<file path="src/rtl/fsk_tx_sequencer.sv">
// Byte-to-symbol transmit sequencer for the FSK modulator: async framing
// (start, 8 data LSB first, optional parity, stop bits) with each symbol held SYM_CYCLES clocks.
module fsk_tx_sequencer #(
  parameter int SYM_CYCLES = 32,
  parameter int PARITY_EN  = 0,
  parameter int PARITY_ODD = 0,
  parameter int STOP_BITS  = 1
) (
  input  logic       clk,
  input  logic       reset,
  input  logic [7:0] tx_data,
  input  logic       tx_valid,
  output logic       tx_ready,
  output logic       dado,
  output logic       sym_strobe,
  output logic       busy,
  output logic       frame_done
);

  localparam int            CW        = (SYM_CYCLES > 1) ? $clog2(SYM_CYCLES) : 1;
  localparam logic [CW-1:0] CNT_MAX   = CW'(SYM_CYCLES - 1);
  localparam logic          STOP_LAST = (STOP_BITS == 2);

  typedef enum logic [2:0] {IDLE, START, DATA, PARITY, STOP} state_t;

  state_t        state_q, state_d;
  logic [CW-1:0] cnt_q, cnt_d;
  logic [2:0]    bit_idx_q, bit_idx_d;
  logic          stop_idx_q, stop_idx_d;
  logic [7:0]    shreg_q, shreg_d;
  logic          parity_q, parity_d;
  logic          dado_q, dado_d;
  logic          sym_strobe_q, sym_strobe_d;
  logic          busy_q, busy_d;
  logic          frame_done_q, frame_done_d;

  logic sym_end;
  logic last_stop;
  logic handshake;

  assign sym_end   = (cnt_q == CNT_MAX);
  assign last_stop = (state_q == STOP) && sym_end && (stop_idx_q == STOP_LAST);
  assign tx_ready  = !reset && ((state_q == IDLE) || last_stop);
  assign handshake = tx_valid && tx_ready;

  // Registered outputs are derived from the next-state values so they line up with the state they describe.
  always_comb begin
    state_d    = state_q;
    cnt_d      = cnt_q;
    bit_idx_d  = bit_idx_q;
    stop_idx_d = stop_idx_q;
    shreg_d    = shreg_q;
    parity_d   = parity_q;

    if (state_q != IDLE) begin
      cnt_d = sym_end ? '0 : cnt_q + CW'(1);
    end

    unique case (state_q)
      IDLE: begin
        if (handshake) begin
          state_d    = START;
          cnt_d      = '0;
          bit_idx_d  = 3'd0;
          stop_idx_d = 1'b0;
          shreg_d    = tx_data;
          parity_d   = (^tx_data) ^ (PARITY_ODD != 0);
        end
      end
      START: begin
        if (sym_end) begin
          state_d   = DATA;
          bit_idx_d = 3'd0;
        end
      end
      DATA: begin
        if (sym_end) begin
          shreg_d = {1'b0, shreg_q[7:1]};
          if (bit_idx_q == 3'd7) begin
            state_d    = (PARITY_EN != 0) ? PARITY : STOP;
            stop_idx_d = 1'b0;
          end else begin
            bit_idx_d = bit_idx_q + 3'd1;
          end
        end
      end
      PARITY: begin
        if (sym_end) begin
          state_d    = STOP;
          stop_idx_d = 1'b0;
        end
      end
      STOP: begin
        if (sym_end) begin
          if (stop_idx_q == STOP_LAST) begin
            if (handshake) begin
              state_d    = START;
              bit_idx_d  = 3'd0;
              stop_idx_d = 1'b0;
              shreg_d    = tx_data;
              parity_d   = (^tx_data) ^ (PARITY_ODD != 0);
            end else begin
              state_d = IDLE;
            end
          end else begin
            stop_idx_d = stop_idx_q + 1'b1;
          end
        end
      end
      default: state_d = IDLE;
    endcase

    unique case (state_d)
      START:   dado_d = 1'b0;
      DATA:    dado_d = shreg_d[0];
      PARITY:  dado_d = parity_d;
      default: dado_d = 1'b1;
    endcase
    busy_d       = (state_d != IDLE);
    sym_strobe_d = (state_d != IDLE) && (cnt_d == '0);
    frame_done_d = (state_d == STOP) && (cnt_d == CNT_MAX) && (stop_idx_d == STOP_LAST);
  end

  always_ff @(posedge clk) begin
    if (reset) begin
      state_q      <= IDLE;
      cnt_q        <= '0;
      bit_idx_q    <= 3'd0;
      stop_idx_q   <= 1'b0;
      shreg_q      <= 8'h00;
      parity_q     <= 1'b0;
      dado_q       <= 1'b1;
      sym_strobe_q <= 1'b0;
      busy_q       <= 1'b0;
      frame_done_q <= 1'b0;
    end else begin
      state_q      <= state_d;
      cnt_q        <= cnt_d;
      bit_idx_q    <= bit_idx_d;
      stop_idx_q   <= stop_idx_d;
      shreg_q      <= shreg_d;
      parity_q     <= parity_d;
      dado_q       <= dado_d;
      sym_strobe_q <= sym_strobe_d;
      busy_q       <= busy_d;
      frame_done_q <= frame_done_d;
    end
  end

  assign dado       = dado_q;
  assign sym_strobe = sym_strobe_q;
  assign busy       = busy_q;
  assign frame_done = frame_done_q;

endmodule

</file>
<file path="config.mk">
export PLATFORM = asap7
export DESIGN_NAME = fsk_tx_sequencer
export DESIGN_NICKNAME = d
export VERILOG_FILES = /design/src/rtl/fsk_tx_sequencer.sv
export SDC_FILE = /design/constraint.sdc
export NUM_CORES = 1
export LEC_CHECK = 0
export ABC_AREA = 1
export BUFFER_PORTS_ARGS = -buffer_cell BUFx2_ASAP7_75t_R
export CAP_MARGIN = 20
export CORE_ASPECT_RATIO = 1.75
export CORE_UTILIZATION = 59
export CORNER = BC
export DETAILED_ROUTE_END_ITERATION = 10
export GPL_TIMING_DRIVEN = 1
export PLACE_DENSITY = 0.89
export SLEW_MARGIN = 10
export SYNTH_ARGS = -nofsm -noshare
export SYNTH_HDL_FRONTEND = slang
export SYNTH_SLANG_ARGS = --single-unit
</file>
<file path="constraint.sdc">
# times in ps, capacitances in fF
create_clock -name clk -period 257 [get_ports clk]
set_input_delay 12.85 -clock clk [delete_from_list [all_inputs] [get_ports clk]]
set_output_delay 12.85 -clock clk [all_outputs]
set_load 2 [all_outputs]
</file>
==> run summary, run 1 <==
Status = finished clean
H-tree Lvls = 1
Proportion of layout cells with a drive suffix above 1 = 30.0%
Main area contributors after synthesis = DFFHQNx1 29%, AOI21x1 9.9%, OAI21x1 7.1%, XOR2x2 5.8%, NAND2x1 5.3%
Most frequent cells in the layout = 30 x BUFx2, 28 x INVx1, 25 x DFFHQNx1
Crit path capture type = flip-flop
DR DRC count = 0
TritonCTS clock tree = built
Clk slew on worst S/H paths = 33 ps
Req. time, crit path = 286 ps
HP Class = in -> reg
Area leader, netlist = DFFHQNx1
Peak supply drop = 6.47 mV
Fmax = 4530 MHz
FILL cells = 206
Resized cells post-CTS = 0
Final nets = 232
Total wire length = 434 um
R2R Path Start = state_q[1]
Power Dens Cells = 12,300 nW/um^2
Worst Setup Slack, final = 36.1 ps
Crit Path Max Fanout = 8
RSZ-0062 raised after global routing = no
Hold Crit Start = tx_data[5]
DP Worst Slack = 42.0 ps
Iter 0 DRT Violations = 30
Global-route usage over all layers = 7.26%
M3 routed WL = 271 um
Worst EP arrival = 250 ps
Yosys top cell area share = 29.5%
Initial core utilization = 60.8%
CTS Buf Count = 3
Slew headroom = 73.0%
Remaining global-route overflow = 0
Number of global-route vias before repair = 1,666
Critical path class = reg -> reg
Max Cap Viol = 0
Final Skew = 4.09 ps
Final setup violation count = 0
Synth Warn # = 1
Total area of sequential cells = 7.29 sq um
Yosys cell types = 27
Fin Hold WS = 0.850 ps
DPL Wire Length = 339 um
Setup_tns = 0 ps
Hold Path Depth = 4
Crit path launch = state_q[1]
Instance area after placement = 27.0 sq um
Rows = 31
Io pins = 16
First-pass GRT wire length = 687 um
Gp weighted congestion = 0.538
Die Ht = 10.6 um
Syn Inst Count = 195
Sequential-to-total area share from yosys stat = 29.5%
Util after Layout = 70.1%
Tcrit/Tclk final = 85.9%
Clock root buffer = BUFx2
Placed insts = 266
Post-synthesis net count = 206
Number of synthesized register bits = 25
Port Buffers = 15
Clk sinks = 25
Die Area = 72.8 sq um
Synth Cell Area = 24.7 sq um
Commonest non-fill, non-tap cell in the layout = BUFx2
Multi-input logic area = 15.2 sq um
Hold bufs inserted after CTS = 10
Total setup buffers inserted after CTS = 0
Slew Limit Fails = 0
Minimum clock period = 221 ps
Worst-Skew Late Latency = 39 ps
M2 wire length = 121 um
Worst slew pin tran = 86.5 ps
Layout Cells excl Fill = 282
Largest net degree at the start of global routing = 16
ANT nets after route = 0
Area of the core = 40.7 sq um
Clock Tree Buf Depth = 2
R2R cell count = 5
# diodes = 0
Area Growth Syn to Fin = 15.3%
Pleak = 17.0 nW
Die width = 6.89 um
Synthesized area per cell = 0.127 sq um
DR vias/cell = 5.96
CP Launch Type = flip-flop
DR vias = 1,682
Total power = 0.350 mW
WL/cell = 1.54 um
Final Cell Area = 28.5 sq um
WL M4 = 29 um
DRT Pass-1 Iters = 2
Endpoints failing hold = 0
[power by group]
group / switching, mW / internal (mW)
combinational: 0.0417 / 0.0338
sequential: 0.00392 / 0.153
clock: 0.0489 / 0.0680
[logic make-up (layout without fill, tap and decap cells)]
kind of cell	after synthesis	count (layout)	share of synthesized area [%]
AO/OA/AOI/OAI	57	57	26.7
XOR/XNOR	12	12	7.78
buffers and inverters	39	64	8.96
flip-flops	25	25	29.5
AND/OR/NAND/NOR	62	62	27.1
[area by class of cell]
class	count	area share (%)
Sequential cell	25	25.6
Timing Repair Buffer	28	7.21
Multi-Input combinational cell	131	53.4
Inverter	32	5.17
Tap cell	62	6.34
Clock buffer	4	2.30
[sequential cells by signal, summed over array words and instances (netlist names)]
register and count:
shreg_q 8, cnt_q 5, bit_idx_q 3, state_q 3
busy 1, dado 1, frame_done 1, parity_q 1
stop_idx_q 1, sym_strobe 1
[cells in the mapped netlist]
cell	number
AND2x2	5
AND3x1	11
AND3x4	1
AO21x1	9
AOI211x1	1
AOI21x1	21
AOI22x1	7
BUFx2	3
BUFx3	1
BUFx6f	3
DFFHQNx1	25
INVx1	28
INVx2	3
INVx3	1
NAND2x1	15
NAND2x2	3
NAND3x1	5
NAND3x2	1
NOR2x1	11
NOR2x2	4
NOR3x1	2
OA21x2	4
OAI21x1	15
OR3x1	1
OR4x1	3
XNOR2x2	3
XOR2x2	9
[worst max-delay path, stage by stage, from the launching register on]
cell and delay, ps:
DFFHQNx1 63, INVx2 17, AND3x1 40, AOI211x1 48
AO21x1 31, AOI21x1 11
[routing by layer]
layer,global-route usage (%),vias up,share of wire [%]
M1,-,686,-
M2,10.9,898,28
M3,19.4,84,62
M4,1.85,14,6.7
M5,2.11,0,2.8
M6,0,0,0
M7,0,-,0
[worst paths after layout]
path	endpoint	slack [ps]
setup / recovery	shreg_q[7]	36
hold / removal	shreg_q[5]	0.8
setup reg to reg	shreg_q[7]	36
hold reg to reg	parity_q	46
Power figures use the tool's default switching activity.
==> run 2: changes to the inputs <==
clock period = 210 ps   (was 257 ps; I/O delays follow)
==> run summary, run 2 (synthesis results as in run 1) <==
Clk slew on worst S/H paths = 32 ps (about the same)
DR vias/cell = 6.12 (+2.6%)
Global-route usage over all layers = 8.10% (+0.85 points)
Pleak = 18.2 nW (+7.1%)
Initial core utilization = 60.8% (unchanged)
Die Area = 72.8 sq um (unchanged)
Proportion of layout cells with a drive suffix above 1 = 35.2% (+5.2 points)
ANT nets after route = 0 (unchanged)
Number of global-route vias before repair = 1,730 (+3.8%)
Instance area after placement = 27.8 sq um (+3.2%)
Util after Layout = 72.4% (+2.3 points)
WL/cell = 1.57 um (+1.8%)
# diodes = 0 (unchanged)
Max reg flops = 8 (unchanged)
Part of the power in registers = 47.9% (+2.9 points)
Tcrit/Tclk final = 96.7% (+11 points)
Die width = 6.89 um (unchanged)
Clock power share = 27.4% (-6.0 points)
Slew headroom = 76.8% (+3.9 points)
DR DRC count = 0 (unchanged)
Power Dens Cells = 13,600 nW/um^2 (+11%)
Worst-Skew Late Latency = 38 ps (about the same)
Final setup violation count = 0 (unchanged)
Remaining global-route overflow = 0 (unchanged)
Final Skew = 3.55 ps (-0.545 ps)
Setup_tns = 0 ps (unchanged)
Minimum clock period = 203 ps (-17.8 ps)
Commonest non-fill, non-tap cell in the layout = BUFx2
Rows = 31 (unchanged)
CP Launch Type = flip-flop
R2R cell count = 8 (+3)
Clock root buffer = BUFx2
Peak supply drop = 6.99 mV (+8.1%)
Net Sw Power = 0.116 mW (+23%)
Crit path capture type = flip-flop
Die Ht = 10.6 um (unchanged)
Clock Tree Buf Depth = 2 (unchanged)
Iter 0 DRT Violations = 3 (-90%)
DRT Pass-1 Iters = 2 (unchanged)
Internal power = 0.285 mW (+12%)
Fin Hold WS = 0.820 ps (-0.0301 ps)
Hold Path Depth = 4 (unchanged)
TritonCTS clock tree = built
CTS Buf Count = 3 (unchanged)
Total wire length = 462 um (+6.5%)
Endpoints failing hold = 0 (unchanged)
HP Class = in -> reg
DPL Wire Length = 360 um (+6.1%)
Comb pwr share = 24.7% (+3.1 points)
DR vias = 1,806 (+7.4%)
Final Cell Area = 29.5 sq um (+3.3%)
Registers with the highest flip-flop counts = shreg_q: 8 flops, cnt_q: 5 flops
Sw Share = 28.9% (+1.9 points)
First-pass GRT wire length = 756 um (+10%)
Clk sinks = 25 (unchanged)
Max Cap Viol = 0 (unchanged)
Total power = 0.401 mW (+15%)
Final nets = 245 (+5.6%)
Most frequent cells in the layout = 32 x BUFx2, 28 x INVx1, 22 x DFFHQNx1
Largest net degree at the start of global routing = 16 (unchanged)
Worst slew pin tran = 74.1 ps (-12.4 ps)
Crit Path Max Fanout = 8 (unchanged)
Status = finished clean
FF-to-FF setup slack = 7 ps (-29 ps)
H-tree Lvls = 1 (unchanged)
Req. time, crit path = 249 ps (-37 ps)
Fmax = 4920 MHz (+8.8%)
Critical path class = reg -> reg
Io pins = 16 (unchanged)
Slew Limit Fails = 0 (unchanged)
Port Buffers = 15 (unchanged)
Gp weighted congestion = 0.542 (+0.82%)
Area Growth Syn to Fin = 19.1%
Worst EP arrival = 242 ps (-8 ps)
Largest register by flop count = shreg_q
Area of the core = 40.7 sq um (unchanged)
## run 2: cell types whose count changed in the layout (fill, tap and decap cells not counted)
| cell | change |
|---|---|
| BUFx12 | +1 |
| BUFx2 | +2 |
| BUFx24 | -1 |
| BUFx3 | +11 |
| DFFHQNx1 | -3 |
| DFFHQNx2 | +3 |
## run 2: per-layer routing
| metal | vias up | track usage, % | routed length, um |
|---|---|---|---|
| M1 | 712 | - | - |
| M2 | 985 | 13.9 | 141 |
| M3 | 94 | 20.2 | 278 |
| M4 | 15 | 2.02 | 29 |
| M5 | 0 | 2.45 | 12 |
| M6 | 0 | 0 | 0 |
| M7 | - | 0 | 0 |
## run 2: worst max-delay path, cell delays in order, from the launching register on
cell and delay, ps:
DFFHQNx2 57, AND2x2 26, NAND2x2 14, OAI21x1 17
NAND3x2 26, BUFx3 25, OAI21x1 11, NAND3x1 14
NOR2x1 9
## run 2: path summary, 6_finish.rpt
kind / start / endpoint
setup / recovery: state_q[0] / sym_strobe
hold / removal: tx_data[7] / shreg_q[7]
setup reg to reg: state_q[0] / sym_strobe
hold reg to reg: parity_q / parity_q
## run 2: area by class of cell
cell class	count	area, sq um
clock buffers	4	0.452
fillers	190	11.2
inverters	32	1.47
multi-input cells	131	15.2
flip-flops and latches	25	7.33
well taps	62	1.81
repair buffers	41	3.16
## run 2: power groups by stage
stage / Combinational [mW] / Sequential [mW] / Clock, mW
5_1_grt: 0.102 / 0.193 / 0.114
3_5_place_dp: 0.0926 / 0.199 / 0
3_3_place_gp: 0.0913 / 0.199 / 0
6_report: 0.0990 / 0.192 / 0.110
2_1_floorplan: 0.0743 / 0.199 / 0
4_1_cts: 0.0983 / 0.192 / 0.110
## run 2: what timing repair did
action,in CTS,in global routing
endpoints found under the hold margin,8,0
resized for setup,0,3
setup buffers,0,1
hold buffers,14,0
endpoints found under the setup margin,0,14
## run 2: through the flow
stage | std cells | setup slack [ps]
CTS | 294 | 3.74
finish | 295 | 6.91
floorplan | 195 | 17.4
global placement | 276 | 6.07
global route | 295 | -0.389
detailed placement | 276 | 3.99
